**config.mk**
```make
export PLATFORM = ihp-sg13g2
export DESIGN_NAME = wb_corrector_mc
export DESIGN_NICKNAME = d
export VERILOG_FILES = /design/src/rtl/wb_mc_pkg.sv /design/src/rtl/wb_mc_channel.sv /design/src/rtl/wb_corrector_mc.sv
export SDC_FILE = /design/constraint.sdc
export NUM_CORES = 1
export LEC_CHECK = 0
export BUFFER_PORTS_ARGS = -buffer_cell sg13g2_buf_2
export CELL_PAD_IN_SITES_DETAIL_PLACEMENT = 1
export CELL_PAD_IN_SITES_GLOBAL_PLACEMENT = 1
export CORE_AREA = 18 18 348 351
export DETAILED_ROUTE_END_ITERATION = 10
export DIE_AREA = 0 0 366 369
export PLACE_DENSITY = 0.82
export SLEW_MARGIN = 20
export SYNTH_ARGS = -nofsm -noshare
export SYNTH_HDL_FRONTEND = slang
export SYNTH_SLANG_ARGS = --single-unit
```
**constraint.sdc**
```tcl
create_clock -name clk_i -period 6 [get_ports clk_i]
set_input_delay 0.6 -clock clk_i [delete_from_list [all_inputs] [get_ports clk_i]]
set_output_delay 0.6 -clock clk_i [all_outputs]
set_load 0.005 [all_outputs]
```
**src/rtl/wb_mc_pkg.sv**
```systemverilog
// Shared types and constant helpers for the multi-channel white-balance corrector.
package wb_mc_pkg;

    localparam int unsigned WB_PX_WIDTH    = 10;
    localparam int unsigned WB_CHANNELS    = 3;
    localparam int unsigned WB_FRACT_WIDTH = 10;
    localparam int unsigned WB_GAIN_WIDTH  = 14;

    typedef logic [WB_GAIN_WIDTH-1:0] gain_t;

    // Gain value representing 1.0 for a given number of fractional bits.
    function automatic logic [31:0] unity_gain(input int unsigned fract_w);
        return 32'd1 << fract_w;
    endfunction

    // Half-LSB offset added before truncation to get round-half-up.
    function automatic logic [31:0] round_const(input int unsigned fract_w);
        return (fract_w == 0) ? 32'd0 : (32'd1 << (fract_w - 1));
    endfunction

endpackage

```
**src/rtl/wb_mc_channel.sv**
```systemverilog
// One colour component: multiply by gain, then round, saturate or bypass.
module wb_mc_channel
    import wb_mc_pkg::*;
#(
    parameter int unsigned PX_WIDTH    = WB_PX_WIDTH,
    parameter int unsigned FRACT_WIDTH = WB_FRACT_WIDTH,
    parameter int unsigned GAIN_WIDTH  = WB_GAIN_WIDTH
) (
    input  logic                  clk_i,
    input  logic                  rst_i,
    input  logic                  en_i,
    input  logic                  bypass_i,
    input  logic [GAIN_WIDTH-1:0] gain_i,
    input  logic [PX_WIDTH-1:0]   px_i,
    output logic [PX_WIDTH-1:0]   px_o
);

    localparam int unsigned PROD_W = PX_WIDTH + GAIN_WIDTH;
    localparam int unsigned SUM_W  = PROD_W + 1;
    localparam int unsigned RES_W  = SUM_W - FRACT_WIDTH;
    localparam logic [SUM_W-1:0]    RND    = SUM_W'(round_const(FRACT_WIDTH));
    localparam logic [PX_WIDTH-1:0] PX_MAX = '1;

    logic [PROD_W-1:0]   r_prod;
    logic [PX_WIDTH-1:0] r_px;
    logic                r_bypass;
    logic [PX_WIDTH-1:0] r_out;
    logic [RES_W-1:0]    w_res;
    logic [PX_WIDTH-1:0] w_sat;

    // Stage 1: full-precision product, raw pixel kept for bypass.
    always_ff @(posedge clk_i) begin
        if (rst_i) begin
            r_prod   <= '0;
            r_px     <= '0;
            r_bypass <= 1'b0;
        end else if (en_i) begin
            r_prod   <= PROD_W'(px_i) * PROD_W'(gain_i);
            r_px     <= px_i;
            r_bypass <= bypass_i;
        end
    end

    always_comb begin
        w_res = RES_W'((SUM_W'(r_prod) + RND) >> FRACT_WIDTH);
        w_sat = (w_res > RES_W'(PX_MAX)) ? PX_MAX : w_res[PX_WIDTH-1:0];
    end

    // Stage 2: rounded and clipped result, or the untouched pixel.
    always_ff @(posedge clk_i) begin
        if (rst_i) begin
            r_out <= '0;
        end else if (en_i) begin
            r_out <= r_bypass ? r_px : w_sat;
        end
    end

    assign px_o = r_out;

endmodule

```
**src/rtl/wb_corrector_mc.sv**
```systemverilog
// Multi-channel white-balance stage: frame-synchronous gain/bypass update,
// two-stage channel pipeline and matching sideband delay line.
module wb_corrector_mc
    import wb_mc_pkg::*;
#(
    parameter int unsigned PX_WIDTH      = WB_PX_WIDTH,
    parameter int unsigned CHANNELS      = WB_CHANNELS,
    parameter int unsigned TDATA_WIDTH   = 32,
    parameter int unsigned TDATA_WIDTH_B = TDATA_WIDTH / 8,
    parameter int unsigned FRACT_WIDTH   = WB_FRACT_WIDTH,
    parameter int unsigned GAIN_WIDTH    = WB_GAIN_WIDTH
) (
    input  logic                           clk_i,
    input  logic                           rst_i,
    input  logic                           video_i_tvalid,
    output logic                           video_i_tready,
    input  logic [TDATA_WIDTH-1:0]         video_i_tdata,
    input  logic [TDATA_WIDTH_B-1:0]       video_i_tstrb,
    input  logic [TDATA_WIDTH_B-1:0]       video_i_tkeep,
    input  logic                           video_i_tlast,
    input  logic                           video_i_tuser,
    input  logic                           video_i_tid,
    input  logic                           video_i_tdest,
    output logic                           video_o_tvalid,
    input  logic                           video_o_tready,
    output logic [TDATA_WIDTH-1:0]         video_o_tdata,
    output logic [TDATA_WIDTH_B-1:0]       video_o_tstrb,
    output logic [TDATA_WIDTH_B-1:0]       video_o_tkeep,
    output logic                           video_o_tlast,
    output logic                           video_o_tuser,
    output logic                           video_o_tid,
    output logic                           video_o_tdest,
    input  logic [CHANNELS*GAIN_WIDTH-1:0] gain_i,
    input  logic                           bypass_i,
    input  logic                           gain_upd_i,
    output logic                           gain_applied_o,
    output logic                           upd_pending_o
);

    localparam int unsigned SB_W = 2 * TDATA_WIDTH_B + 4;
    localparam logic [GAIN_WIDTH-1:0] UNITY = GAIN_WIDTH'(unity_gain(FRACT_WIDTH));

    logic                  w_en;
    logic                  w_hs;
    logic                  w_load;
    logic                  w_byp_cur;
    logic                  w_unused_tdata;
    logic [GAIN_WIDTH-1:0] w_gain_cur [CHANNELS];
    logic [GAIN_WIDTH-1:0] r_shadow   [CHANNELS];
    logic [GAIN_WIDTH-1:0] r_active   [CHANNELS];
    logic                  r_byp_shadow;
    logic                  r_byp_active;
    logic                  r_pending;
    logic                  r_applied;
    logic                  r_v1;
    logic                  r_v2;
    logic [SB_W-1:0]       w_sb_in;
    logic [SB_W-1:0]       r_sb1;
    logic [SB_W-1:0]       r_sb2;
    logic [PX_WIDTH-1:0]   w_ch_px [CHANNELS];
    logic [TDATA_WIDTH-1:0] w_tdata;

    assign w_en           = !r_v2 || video_o_tready;
    assign w_hs           = video_i_tvalid && w_en;
    assign w_load         = w_hs && video_i_tuser && r_pending;
    assign video_i_tready = w_en;
    assign w_unused_tdata = ^video_i_tdata;

    // The SOF beat that triggers a load already sees the shadow values.
    always_comb begin
        w_byp_cur = w_load ? r_byp_shadow : r_byp_active;
        for (int c = 0; c < CHANNELS; c++) begin
            w_gain_cur[c] = w_load ? r_shadow[c] : r_active[c];
        end
    end

    always_ff @(posedge clk_i) begin
        if (rst_i) begin
            for (int c = 0; c < CHANNELS; c++) begin
                r_shadow[c] <= UNITY;
                r_active[c] <= UNITY;
            end
            r_byp_shadow <= 1'b0;
            r_byp_active <= 1'b0;
            r_pending    <= 1'b0;
            r_applied    <= 1'b0;
        end else begin
            if (gain_upd_i) begin
                for (int c = 0; c < CHANNELS; c++) begin
                    r_shadow[c] <= gain_i[c*GAIN_WIDTH +: GAIN_WIDTH];
                end
                r_byp_shadow <= bypass_i;
            end
            if (w_load) begin
                for (int c = 0; c < CHANNELS; c++) begin
                    r_active[c] <= r_shadow[c];
                end
                r_byp_active <= r_byp_shadow;
            end
            // A strobe coinciding with a load stays pending for the next SOF.
            r_pending <= gain_upd_i || (r_pending && !w_load);
            r_applied <= w_load;
        end
    end

    assign w_sb_in = {video_i_tstrb, video_i_tkeep, video_i_tlast,
                      video_i_tuser, video_i_tid, video_i_tdest};

    always_ff @(posedge clk_i) begin
        if (rst_i) begin
            r_v1  <= 1'b0;
            r_v2  <= 1'b0;
            r_sb1 <= '0;
            r_sb2 <= '0;
        end else if (w_en) begin
            r_v1  <= video_i_tvalid;
            r_v2  <= r_v1;
            r_sb1 <= w_sb_in;
            r_sb2 <= r_sb1;
        end
    end

    for (genvar c = 0; c < CHANNELS; c++) begin : g_ch
        wb_mc_channel #(
            .PX_WIDTH   (PX_WIDTH),
            .FRACT_WIDTH(FRACT_WIDTH),
            .GAIN_WIDTH (GAIN_WIDTH)
        ) u_ch (
            .clk_i   (clk_i),
            .rst_i   (rst_i),
            .en_i    (w_en),
            .bypass_i(w_byp_cur),
            .gain_i  (w_gain_cur[c]),
            .px_i    (video_i_tdata[c*PX_WIDTH +: PX_WIDTH]),
            .px_o    (w_ch_px[c])
        );
    end

    always_comb begin
        w_tdata = '0;
        for (int c = 0; c < CHANNELS; c++) begin
            w_tdata[c*PX_WIDTH +: PX_WIDTH] = w_ch_px[c];
        end
    end

    assign video_o_tvalid = r_v2;
    assign video_o_tdata  = w_tdata;
    assign {video_o_tstrb, video_o_tkeep, video_o_tlast,
            video_o_tuser, video_o_tid, video_o_tdest} = r_sb2;
    assign gain_applied_o = r_applied;
    assign upd_pending_o  = r_pending;

endmodule

```
# Yosys cells after proc, flatten, opt, wreduce, memory -nomap -nowiden
# Memories as Yosys holds them, arrays and structs flattened.
# Index checks and enable logic that the tools add are counted.
[word_totals]
regBits = 163
latch_bits = 0
mem_bits_rw = 84
romBits = 0
input_bits = 92
output_inout_bits = 48
wordCells = 67
n_memories = 2
[memory_table]
columns = ["name", "words", "word_bits", "rd", "rd_ports_with_merged_regs", "wr", "line_no", "source"]
rows = [
  ["r_active", 3, 14, 3, 0, 3, "wb_corrector_mc.sv:50", "logic [GAIN_WIDTH-1:0] r_active [CHANNELS];"],
  ["r_shadow", 3, 14, 3, 0, 3, "wb_corrector_mc.sv:49", "logic [GAIN_WIDTH-1:0] r_shadow [CHANNELS];"],
]
[classes]
addsub = 3
n_mul = 3
n_div = 0
order_cmp = 3
eq_ne = 0
n_shift = 0
n_mux = 24
bitwise = 6
reduce_logical = 8
[ops]
columns = ["cell", "n"]
rows = [
  ["two-way mux 14 bit", 9],
  ["adder 24 x 10 -> 25 bit, second input constant", 3],
  ["multiplier 10 x 14 -> 24 bit", 3],
  ["two-way mux 10 bit", 6],
  ["> comparator 15 x 10 -> 1 bit, second input constant", 3],
  ["two-way mux 1 bit", 9],
  ["bitwise OR 1 bit", 6],
  ["logical AND 1 bit", 4],
  ["logical NOT 1 bit", 2],
  ["logical OR 1 bit", 2],
]

# Depth between registers and ports, before layout
# Gate-level depths: netlist of the first run.
[depth]
depth_word = 9
ltp_mapped = 41
ltp_nobuf = 28

# Cells and area by module
# Synthesis of the first run repeated with hierarchy kept, for this count alone.
[unflattened]
hier_cells = 4117
area_unflattened_um2 = 50898.9
[modules_own_cells]
columns = ["mod", "instances", "cells_per_inst", "area_per_inst_um2", "seq_area_each_um2"]
rows = [
  ["wb_mc_channel", 3, 1191, 13546.2, 1763.6],
  ["wb_corrector_mc", 1, 544, 10260.4, 5584.7],
]

# Worst setup path before layout of the first run
# OpenSTA, ideal clock, no wires.
[synth_path]
path_type = "input -> register"
from = "input port video_o_tready"
to = "register g_ch[2].u_ch.r_prod[22]"
setup_time_ps = 124
arrival_time_ps = 4392
t_required_ps = 5876
setup_slack_ps = 1483
stages = 39
path_buffers = 11
path_cell_list = "nor2b_2 -> buf_8 -> inv_4 -> buf_16 -> buf_16 -> buf_16 -> nand3_1 -> buf_4 -> nand2_1 -> buf_4 -> mux2_1 -> a21o_1 -> a221oi_1 -> a21o_1 -> xnor2_1 -> xnor2_1 -> a21o_1 -> a21oi_1 -> [... 3 more ...] -> o21ai_1 -> a22oi_1 -> or4_1 -> buf_2 -> and2_1 -> buf_2 -> o21ai_1 -> nor2b_1 -> a22oi_1 -> or2_2 -> buf_8 -> a21o_2 -> buf_8 -> a21o_1 -> o21ai_1 -> xor2_1 -> nand2_1 -> a21oi_2"
[synth_between]
elab_chain_len = 6
[synth_lines]
columns = ["item", "line_no", "source"]
rows = [
  ["start, declared", "wb_corrector_mc.sv:25", "input logic video_o_tready,"],
  ["logical OR 1 bit *", "wb_corrector_mc.sv:63", "assign w_en = !r_v2 || video_o_tready;"],
  ["logical AND 1 bit", "wb_corrector_mc.sv:64", "assign w_hs = video_i_tvalid && w_en;"],
  ["logical AND 1 bit (2 in series)", "wb_corrector_mc.sv:65", "assign w_load = w_hs && video_i_tuser && r_pending;"],
  ["two-way mux 14 bit", "wb_corrector_mc.sv:73", "w_gain_cur[c] = w_load ? r_shadow[c] : r_active[c];"],
  ["multiplier 10 x 14 -> 24 bit", "wb_mc_channel.sv:38", "r_prod <= PROD_W'(px_i) * PROD_W'(gain_i);"],
  ["end signal, assigned", "wb_mc_channel.sv:38", ""],
  ["end, declared", "wb_mc_channel.sv:24", "logic [PROD_W-1:0] r_prod;"],
]
# Every way passes the cells marked *; elsewhere a longest branch is shown, timed or not.
# A chain may end at the register's enable or synchronous reset.

# Worst setup path in the final report of the first run
[layout_path]
from = "input port video_o_tready"
to = "register g_ch[1].u_ch.r_prod[21]"
[layout_between]
elab_chain_len = 6
[layout_lines]
columns = ["item", "line_no"]
rows = [
  ["logical OR 1 bit *", "wb_corrector_mc.sv:63"],
  ["logical AND 1 bit", "wb_corrector_mc.sv:64"],
  ["logical AND 1 bit (2 in series)", "wb_corrector_mc.sv:65"],
  ["two-way mux 14 bit", "wb_corrector_mc.sv:73"],
  ["multiplier 10 x 14 -> 24 bit", "wb_mc_channel.sv:38"],
  ["end signal, assigned", "wb_mc_channel.sv:38"],
  ["end, declared", "wb_mc_channel.sv:24"],
]
# Marked as above.

==> impl_metrics.csv, run 1 <==
group,metric,value,unit
run_status,status,"finished clean",
place,dpl.cell_count,4652,
worst_setup_path,cp_slowest_cell,"xnor2_1",
sta,tns,0,ns
worst_setup_path,start_kind,"input port",
synthesis,syn_area,52940,um^2
cells_and_area,n_antenna_cell,0,
power_and_ir_drop,p_leak,3077,nW
place,dpl.hpwl,102.4,mm
clocking,cts_sinks,220,
die,ios,140,
die,start_util,48.82,%
die,die_area,135100,um^2
worst_setup_path,cp_max_fo,8,
worst_setup_path,reg2regPathDepth,29,
global_routing,gr-total-overflow,0,
worst_setup_path,timing.rr.start,"upd_pending_o$_SDFF_PP0_",
global_routing,antenna_found_initial,1,
place,routabilityCongestion,0.5107,
synthesis,yosysWarnings,1,
routing,drt_iter0_markers,1547,
die,die_h,369,um
sta,finClkSkew,0.01148,ns
hold_path,whs_endpoint,"r_sb2[7]$_SDFFE_PP0P_",
clocking,clk_path_buf_depth,3,
job,cap_viol_max_count,0,
power_and_ir_drop,peakVddDrop,0.002858,V
sta,hold_viol,0,
global_routing,grt_pass1_vias,30070,
cells_and_area,instances_no_fill,4693,
global_routing,grt.total_usage,11.64,%
worst_setup_path,critPathBufInv,6,
routing,drc,0,
worst_setup_path,required,6.15,ns
clocking,cts_tree,"done",
worst_setup_path,critical-path-top-delay-family,"simple AND/OR/NAND/NOR gates",
die,die_w,366,um
sta,max_freq,0.1807,GHz
worst_setup_path,slowest_delay,0.31,ns
sta,report.final.slew_viol_count,0,
worst_setup_path,cp.arrival,5.68,ns
global_routing,grt_max_degree,9,
sta,max_slew_margin,78.48,%
sta,drv_fanout,0,
synthesis,synth_cells,4522,
die,core,108400,um^2
cells_and_area,drive_gt1_share,5.178,%
clocking,cts-root-buf,"buf_16",
worst_setup_path,end_kind,"flip-flop",
synthesis,synth-seq-cells,220,
sta,finalSetupViolations,0,
clocking,hold_buffers,0,
sta,rsz0062_at_grt,"no",
die,row_count,87,
die,tap_cells,0,
routing,post_drt_wl_per_cell,26.40,um
worst_setup_path,r2r_slack,0.62,ns
clocking,clk_pin_slew_worst_paths,0.03,ns
routing,first_pass_iters,5,
global_routing,grt_pass1_wl,195.2,mm
synthesis,ys_types,44,
routing,drt-vias-per-instance,6.236,
synthesis,synth_flop_cell,"dfrbpq_1",
hold_path,hold_class,"flip-flop to flip-flop",
worst_setup_path,cp.depth,32,
worst_setup_path,r2r_end,"g_ch[1].u_ch.r_prod[21]$_SDFFE_PP0P_",
synthesis,avgSynthCellArea,11.71,um^2
sta,worstMarginPinSlew,0.5397,ns
hold_path,worstHoldStart,"r_sb2[7]$_SDFFE_PP0P_",
hold_path,hold_depth,2,
cells_and_area,fillers,8390,
cells_and_area,final_nets,4786,
power_and_ir_drop,p_per_area,76.99,nW/um^2
sta,finalCritPeriodShare,92.26,%
clocking,insertion_delay,0.27,ns
sta,final.min_clock_period,5.535,ns
routing,drtAntennaViolNets,0,
place,portBuffers,135,
worst_setup_path,path_class,"input port to flip-flop",
cells_and_area,syn_to_final_growth,2.783,%
routing,vias,29270,
clocking,h-tree-depth,2,
routing,wl,123.9,mm
synthesis,ys_seq_area_share,20.36,%
clocking,cts_buffers,33,
-- cell families (layout without fill, tap and decap cells) --
kind of cell	Yosys count	count (layout)	synth area share, %
AO/OA/AOI/OAI	1138	1138	21.66
XOR/XNOR	615	615	16.86
buffers and inverters	662	613	11.03
flip-flops	220	220	20.36
multiplexers	30	30	1.066
other	2	222	0.02742
AND/OR/NAND/NOR	1855	1855	29.00
-- power breakdown --
| part | switching (mW) | internal (mW) | total, mW |
|---|---|---|---|
| registers | 0.0442 | 2.10 | 2.14 |
| clock network | 0.464 | 0.802 | 1.27 |
| logic | 0.485 | 0.294 | 0.779 |
| total | 0.993 | 3.19 | 4.19 |
-- layer usage --
metal | vias up | track usage, % | wire, um
Metal2 | 13400 | 28.35 | 64570
Metal3 | 652 | 18.78 | 54490
Metal1 | 15200 | - | -
Metal5 | - | 0 | 70
Metal4 | 13 | 0.2676 | 4786
-- sequential cells by signal (all words and copies together) (netlist names) --
name and flops:
upd_pending_o 1, g_ch.u_ch.r_prod 45, r_sb1 12, g_ch.u_ch.r_px 30
r_byp_shadow 1, r_active 42, r_sb2 12, gain_applied_o 1
r_byp_active 1, r_shadow 42, g_ch.u_ch.r_bypass 1, r_v1 1
g_ch.u_ch.px_o 30, video_o_tvalid 1
-- worst max path at each step --
stage / startpoint / end / slack [ns]
global placement: video_i_tvalid / g_ch[1].u_ch.r_prod[21]$_SDFFE_PP0P_ / 0.32
finish: video_o_tready / g_ch[1].u_ch.r_prod[21]$_SDFFE_PP0P_ / 0.46
global route: video_o_tready / g_ch[1].u_ch.r_prod[21]$_SDFFE_PP0P_ / 0.03
detailed placement: video_i_tvalid / g_ch[1].u_ch.r_prod[21]$_SDFFE_PP0P_ / 0.08
CTS: video_i_tvalid / g_ch[1].u_ch.r_prod[21]$_SDFFE_PP0P_ / 0.40
floorplan: video_o_tready / g_ch[2].u_ch.r_prod[22]$_SDFFE_PP0P_ / 1.48
-- worst register-to-register path, delay by kind of cell (launching register included) --
kind / cells / stage delay [ns]
xor gates and xnor gates: 4 / 0.64
and+or+nand+nor: 8 / 1.72
AOI/OAI and AO/OA: 13 / 1.99
buffers and inverters: 3 / 0.51
DFF: 1 / 0.26
muxes: 1 / 0.15
-- cell type report --
class	instances	area (um^2)	area share, %
clock buffers	33	1497	2.751
clock inverters	1	10.89	0.02001
inverters	154	845.5	1.554
multi-input cells	3638	36310	66.74
flip-flops and latches	220	10780	19.81
tie cells	222	1611	2.961
repair buffers	425	3357	6.169
-- what timing repair did --
action                                 4_1_cts  5_1_grt
resized for setup                            0        1
setup endpoints to repair                    0        5
endpoints found under the hold margin        0        0
setup buffers                                0        7
-- cell usage after synthesis, types with 60 or more instances --
cell	n	area share, %
o21ai_1	405	6.9
buf_1	329	4.5
or2_1	74	1.3
a221oi_1	87	2.4
buf_2	103	1.8
nand2_1	730	10
a21o_1	84	2.0
nand2b_1	113	1.9
xor2_1	158	4.3
dfrbpq_1	220	20
nor2_1	371	5.1
a22oi_1	87	1.8
xnor2_1	457	13
inv_1	152	1.6
and2_1	167	2.9
nand3_1	119	2.0
nor3_1	60	1.0
a21oi_1	437	7.5
-- metrics by stage --
step	cell area (um^2)	util, %	setup WS, ns	hold slack [ns]	total power, mW
4_1_cts	54350	50.12	0.3972	0.2925	4.198
3_5_place_dp	52840	48.73	0.08022	0.2859	2.931
5_1_grt	54410	50.17	0.02523	0.3053	4.355
2_1_floorplan	54540	-	1.483	0.2701	2.742
6_report	54410	50.17	0.4646	0.2906	4.189
3_3_place_gp	52840	48.73	0.3226	0.2814	2.905
-- layout by cell type, fill, tap and decap left out, types with 24 or more instances in the layout --
master and n:
xnor2_1 457, a21o_1 84, nand3_1 119, mux2_1 29
or2_1 74, nand2_1 730, nand4_1 55, buf_2 142
nor2b_1 51, buf_16 33, nand2b_1 113, o21ai_1 405
a221oi_1 87, buf_1 281, nor2_1 370, xor2_1 158
tiehi 220, a21oi_1 437, and3_1 24, a22oi_1 87
inv_1 152, dfrbpq_1 220, nor3_1 60, a21oi_2 36
and2_1 167
Power figures use the tool's default switching activity.
==> run 2: changes to the inputs <==
Settings changed: PLACE_DENSITY 0.82 to not set, PLACE_DENSITY_LB_ADDON set to 0.1, REMOVE_ABC_BUFFERS set to 1.
==> run 2 against run 1 <==
  * Global-route usage increased by 0.18 points
  * Count of clock-buffer cells in the layout is the same
  * Sequential power about the same
  * Non-clock buffer count is 23 higher
  * Cell count is 0.53% higher
  * Via count is 0.67% lower
  * Wire length rose by 1.0%
  * Sequential share of layout area fell by 0.067 points
  * Critical path type unchanged
==> impl_metrics.csv, run 2 (same netlist as run 1, synthesis figures left out) <==
group,metric,value,unit
clocking,clk_path_buf_depth,3,
sta,finClkSkew,0.01673,ns
die,die_w,366,um
routing,drtAntennaViolNets,0,
sta,hold_viol,0,
worst_setup_path,critPathBufInv,4,
run_status,status,"finished clean",
power_and_ir_drop,p_leak,3084,nW
cells_and_area,final_util,50.35,%
die,die_area,135100,um^2
power_and_ir_drop,power_frac_comb,18.5,%
sta,rsz0062_at_grt,"no",
power_and_ir_drop,p_sw,1.002,mW
cells_and_area,largest_reg_flops,45,
global_routing,grt_max_degree,9,
sta,worstMarginPinSlew,0.5416,ns
power_and_ir_drop,sequentialPowerShare,50.9,%
power_and_ir_drop,total_power,4.198,mW
place,portBuffers,135,
clocking,cts_buffers,33,
global_routing,grt_pass1_wl,196.2,mm
power_and_ir_drop,p_int,3.193,mW
global_routing,grt_pass1_vias,29990,
cells_and_area,syn_to_final_growth,3.133,%
global_routing,gr-total-overflow,0,
routing,wl,125.2,mm
clocking,h-tree-depth,2,
cells_and_area,final_nets,4809,
clocking,hold_buffers,0,
clocking,cts_tree,"done",
sta,finalSetupViolations,0,
place,dpl.hpwl,102.5,mm
cells_and_area,drive_gt1_share,5.129,%
cells_and_area,final_common_cell,"nand2_1",
worst_setup_path,path_class,"input port to flip-flop",
worst_setup_path,cp_slowest_cell,"o21ai_1",
die,die_h,369,um
cells_and_area,n_antenna_cell,0,
clocking,postCtsSetupBuffers,0,
cells_and_area,largest_registers,"g_ch.u_ch.r_prod (45), r_active (42), r_shadow (42)",
worst_setup_path,start_kind,"input port",
worst_setup_path,cp.arrival,5.68,ns
routing,first_pass_iters,4,
clocking,cts_resized,0,
place,routabilityCongestion,0.5040,
clocking,insertion_delay,0.28,ns
sta,max_slew_margin,78.40,%
worst_setup_path,critical-path-top-delay-family,"compound AO/OA/AOI/OAI gates",
worst_setup_path,required,6.14,ns
die,tap_cells,0,
worst_setup_path,end_kind,"flip-flop",
global_routing,grt.total_usage,11.82,%
routing,drt-vias-per-instance,6.162,
sta,drv_fanout,0,
worst_setup_path,cp_max_fo,8,
sta,final.min_clock_period,5.537,ns
die,core,108400,um^2
power_and_ir_drop,p_per_area,76.90,nW/um^2
sta,report.final.slew_viol_count,0,
power_and_ir_drop,clkPwrFrac,30.6,%
clocking,clk_pin_slew_worst_paths,0.03,ns
clocking,cts-root-buf,"buf_16",
job,cap_viol_max_count,0,
die,ios,140,
global_routing,antenna_found_initial,0,
die,start_util,48.82,%
die,row_count,87,
hold_path,hold_class,"flip-flop to flip-flop",
power_and_ir_drop,peakVddDrop,0.002407,V
sta,finalCritPeriodShare,92.28,%
sta,max_freq,0.1806,GHz
routing,post_drt_wl_per_cell,26.53,um
routing,vias,29070,
cells_and_area,regMostFlops,"g_ch.u_ch.r_prod",
routing,drt_iter0_markers,1457,
clocking,cts_sinks,220,
routing,drc,0,
cells_and_area,mostFrequentLayoutCells,"730 x nand2_1, 457 x xnor2_1, 437 x a21oi_1",
power_and_ir_drop,swShare,23.86,%
worst_setup_path,slowest_delay,0.28,ns
worst_setup_path,cp_common_cell,"o21ai_1",
run 2: worst paths after layout:
check | startpoint | to | slack [ns] | cells past startpoint
max | video_i_tvalid | g_ch[0].u_ch.r_prod[21]$_SDFFE_PP0P_ | 0.46 | 31
max reg2reg | upd_pending_o$_SDFF_PP0_ | g_ch[0].u_ch.r_prod[21]$_SDFFE_PP0P_ | 0.63 | 30
min | r_sb2[7]$_SDFFE_PP0P_ | r_sb2[7]$_SDFFE_PP0P_ | 0.29 | 2
min reg2reg | r_sb2[7]$_SDFFE_PP0P_ | r_sb2[7]$_SDFFE_PP0P_ | 0.29 | 2
run 2: area by class of cell:
type,instances,area [um^2]
clock buffers,33,1497
clock inverters,3,18.14
fillers,8360,53850
inverters,154,845.5
multi-input cells,3638,36310
flip-flops and latches,220,10780
tie cells,222,1611
repair buffers,448,3538
run 2: tightest hold or removal path, stage by stage, from the launching register on:
cell      delay [ns]
dfrbpq_1        0.17
nand2_1         0.03
a21oi_1         0.05
run 2: power groups by stage:
stage,logic [mW],clock network [mW],registers [mW]
2_1_floorplan,0.511,0,2.14
3_3_place_gp,0.754,0,2.15
3_5_place_dp,0.773,0,2.15
4_1_cts,0.778,1.30,2.14
5_1_grt,0.872,1.36,2.14
6_report,0.779,1.28,2.14
run 2: per-layer routing:
metal / GRT usage, % / wire (um) / part of all wire [%] / vias to the layer above
Metal1: - / - / - / 15240
Metal2: 28.34 / 65830 / 53 / 13350
Metal3: 19.59 / 56200 / 45 / 477
Metal4: 0.07689 / 3137 / 2.5 / 4
Metal5: 0 / 14 / 0.011 / -
run 2: per-stage QoR:
stage               area [um^2]  TNS (ns)  setup slack [ns]  hold slack [ns]  std cells
finish                    54600         0            0.4630           0.2917       4718
global route              54600         0           0.03122           0.3041       4718
CTS                       54540         0            0.4033           0.2935       4712
detailed placement        53030         0           0.08669           0.2831       4676
global placement          53030         0            0.2942           0.2821       4676
floorplan                 49540    -65.62            -2.365           0.2634       4234
==> run 3: changes to the inputs <==
Settings changed: CAP_MARGIN set to 20, CORE_AREA 18 18 348 351 to 18 18 339 342, DIE_AREA 0 0 366 369 to 0 0 357 360, SYNTH_HIERARCHICAL set to 1.
==> run 3 against run 2 <==
  * Count of clock-buffer cells in the layout stayed put
  * Sequential cell count is 2 higher
  * Non-clock buffer count is 5 lower
  * Wire length is 14% lower
  * Clock power hardly changed
  * Critical path depth is 4 lower
  * First-iteration DRC count is 29% lower
  * Critical path type unchanged
  * Critical endpoint is now g_ch[2].u_ch/r_prod[21]$_SDFFE_PP0P_
  * Largest cell class unchanged
  * Highest routed layer is now Metal4
==> impl_metrics.csv, run 3 <==
group,metric,value,unit
cells_and_area,final_util,52.05,%
die,die_h,360,um
worst_setup_path,r2r_slack,1.20,ns
die,ios,140,
routing,drt-vias-per-instance,5.931,
cells_and_area,instances_no_fill,4512,
synthesis,syn_area,50900,um^2
synthesis,yosysWarnings,8,
cells_and_area,syn_to_final_growth,5.339,%
sta,final.min_clock_period,4.960,ns
run_status,status,"finished clean",
place,portBuffers,135,
worst_setup_path,critical-path-top-delay-family,"compound AO/OA/AOI/OAI gates",
die,row_count,85,
routing,drt_iter0_markers,1037,
synthesis,yosysMostFrequentCell,"nand2_1",
clocking,cts-root-buf,"buf_16",
worst_setup_path,cp_max_fo,8,
worst_setup_path,start_kind,"input port",
synthesis,synth-simple-area-share,28.98,%
place,dpl.hpwl,88.84,mm
die,core,103000,um^2
worst_setup_path,cp.arrival,5.10,ns
synthesis,synth-seq-cells,222,
hold_path,hold_depth,2,
global_routing,grt_max_degree,9,
routing,post_drt_wl_per_cell,23.83,um
cells_and_area,largest_reg_flops,45,
synthesis,synth_top_area_share,21.37,%
cells_and_area,drive_gt1_share,4.366,%
worst_setup_path,required,6.14,ns
worst_setup_path,slowest_delay,0.38,ns
routing,drtAntennaViolNets,0,
routing,wl,107.5,mm
cells_and_area,final_common_cell,"nand2_1",
clocking,clk_path_buf_depth,3,
sta,tns,0,ns
die,die_w,357,um
power_and_ir_drop,p_sw,950.8,uW
sta,fin_ws,1.040,ns
worst_setup_path,r2r_end,"g_ch[2].u_ch/r_prod[21]$_SDFFE_PP0P_",
hold_path,whs_endpoint,"g_ch[0].u_ch/r_prod[20]$_SDFFE_PP0P_",
synthesis,muxShareOfSynthArea,3.814,%
power_and_ir_drop,swShare,22.83,%
routing,drc,0,
die,start_util,49.41,%
sta,finalCritPeriodShare,82.67,%
sta,report.final.slew_viol_count,0,
place,pre_cts_ws,0.7421,ns
power_and_ir_drop,p_leak,2836,nW
sta,max_slew_margin,82.69,%
synthesis,synth.area.top_cells,"dfrbpq_1 21%, xnor2_1 14%, nand2_1 11%, a21oi_1 6.2%, o21ai_1 5.8%",
cells_and_area,n_antenna_cell,0,
sta,max_freq,0.2016,GHz
synthesis,synth_compound_area_share,18.67,%
place,routabilityCongestion,0.4732,
power_and_ir_drop,sequentialPowerShare,51.6,%
clocking,hold_buffers,0,
synthesis,synth_cells,4117,
clocking,cts_resized,0,
power_and_ir_drop,p_int,3.211,mW
place,dpl.cell_count,4477,
worst_setup_path,end_kind,"flip-flop",
worst_setup_path,path_class,"input port to flip-flop",
worst_setup_path,cp_slowest_cell,"nor3_2",
sta,drv_fanout,0,
worst_setup_path,cp_common_cell,"o21ai_1",
clocking,cts_tree,"done",
power_and_ir_drop,p_per_area,77.66,nW/um^2
sta,finClkSkew,0.01170,ns
worst_setup_path,critPathBufInv,6,
hold_path,worstHoldStart,"g_ch[0].u_ch/r_prod[20]$_SDFFE_PP0P_",
hold_path,hold_class,"flip-flop to flip-flop",
power_and_ir_drop,power_frac_comb,17.8,%
cells_and_area,largest_registers,"g_ch.u_ch/r_prod (45), r_active (42), r_shadow (42)",
global_routing,grt.total_usage,10.75,%
synthesis,synth_comb_area_leader,"simple AND/OR/NAND/NOR gates",
clocking,postCtsSetupBuffers,0,
global_routing,grt_pass1_vias,28380,
clocking,insertion_delay,0.27,ns
synthesis,synth_flop_cell,"dfrbpq_1",
sta,finalSetupViolations,0,
cells_and_area,final_nets,4604,
synthesis,ys_types,38,
global_routing,antenna_found_initial,0,
power_and_ir_drop,peakVddDrop,0.005299,V
die,tap_cells,0,
cells_and_area,mostFrequentLayoutCells,"737 x nand2_1, 480 x xnor2_1, 349 x a21oi_1",
global_routing,grt_pass1_wl,175.8,mm
clocking,clk_pin_slew_worst_paths,0.03,ns
worst_setup_path,reg2regPathDepth,26,
cells_and_area,regMostFlops,"g_ch.u_ch/r_prod",
routing,first_pass_iters,5,
power_and_ir_drop,clkPwrFrac,30.6,%
synthesis,ys_seq_area_share,21.37,%
synthesis,synth.largest_area_cell,"dfrbpq_1",
sta,worstMarginPinSlew,0.4341,ns
routing,vias,26760,
global_routing,gr-total-overflow,0,
cells_and_area,fillers,7818,
clocking,cts_sinks,222,
synthesis,synth_xor_area_share,18.39,%
sta,rsz0062_at_grt,"no",
worst_setup_path,timing.rr.start,"video_o_tvalid$_SDFFE_PP0P_",
synthesis,avgSynthCellArea,12.36,um^2
synthesis,yosys-top-cells-count,"737 x nand2_1, 480 x xnor2_1, 349 x a21oi_1, 325 x o21ai_1, 258 x nor2_1",
die,die_area,128500,um^2
job,cap_viol_max_count,0,
clocking,h-tree-depth,2,
clocking,cts_buffers,33,
sta,hold_viol,0,
==> run 3: power by group through the flow <==
stage / Clock [mW] / Combinational, mW / Sequential (mW)
global placement: 0 / 0.721 / 2.16
CTS: 1.29 / 0.745 / 2.15
global route: 1.35 / 0.833 / 2.15
floorplan: 0 / 0.492 / 2.15
finish: 1.28 / 0.742 / 2.15
detailed placement: 0 / 0.742 / 2.16
==> run 3: logic make-up after synthesis <==
logic type             after synthesis
other                                5
AND/OR/NAND/NOR                   1771
buffers and inverters              408
multiplexers                       107
XOR/XNOR                           645
flip-flops                         222
AO/OA/AOI/OAI                      959
==> run 3: worst max-delay path by stage <==
stage | startpoint | cells after the start | slack [ns] | end
after floorplan | video_o_tready | 21 | 0.02 | g_ch[0].u_ch/r_prod[21]$_SDFFE_PP0P_
after global placement | video_o_tready | 25 | 0.84 | g_ch[0].u_ch/r_prod[21]$_SDFFE_PP0P_
after detailed placement | video_o_tready | 26 | 0.74 | g_ch[1].u_ch/r_prod[21]$_SDFFE_PP0P_
after CTS | video_o_tready | 27 | 1.06 | g_ch[2].u_ch/r_prod[21]$_SDFFE_PP0P_
after global routing | video_i_tvalid | 27 | 0.62 | g_ch[2].u_ch/r_prod[21]$_SDFFE_PP0P_
final | video_o_tready | 27 | 1.04 | g_ch[2].u_ch/r_prod[21]$_SDFFE_PP0P_
==> run 3: layout make-up <==
cell class                      count  area (um^2)  area share [%]
Clock buffer                       33         1497           2.791
Clock inverter                      2        10.89         0.02030
Inverter                          106        578.8           1.079
Multi-Input combinational cell   3482        35570           66.33
Sequential cell                   222        10880           20.28
Tie cell                          224         1626           3.032
Timing Repair Buffer              443         3469           6.470
==> run 3: tightest hold or removal path, stage by stage, from the launching register on <==
cell and delay [ns]:
dfrbpq_1 0.18, nand2_1 0.04, o21ai_1 0.04
==> run 3: per-layer routing <==
layer   vias to the layer above  track usage [%]  routed length [um]
Metal1                    14500                -                   -
Metal3                      227            17.91               48880
Metal5                        -                0                   0
Metal4                        0           0.1006                1313
Metal2                    12030            25.66               57320
==> run 3: metrics by stage <==
step                      total power [mW]  instance area, um^2  hold WS (ns)
after floorplan                      2.643                48650        0.2621
after global placement               2.881                52120        0.2781
after detailed placement             2.905                52120        0.2831
after CTS                            4.185                53620        0.2903
after global routing                 4.339                53620        0.2983
final                                4.164                53620        0.2883
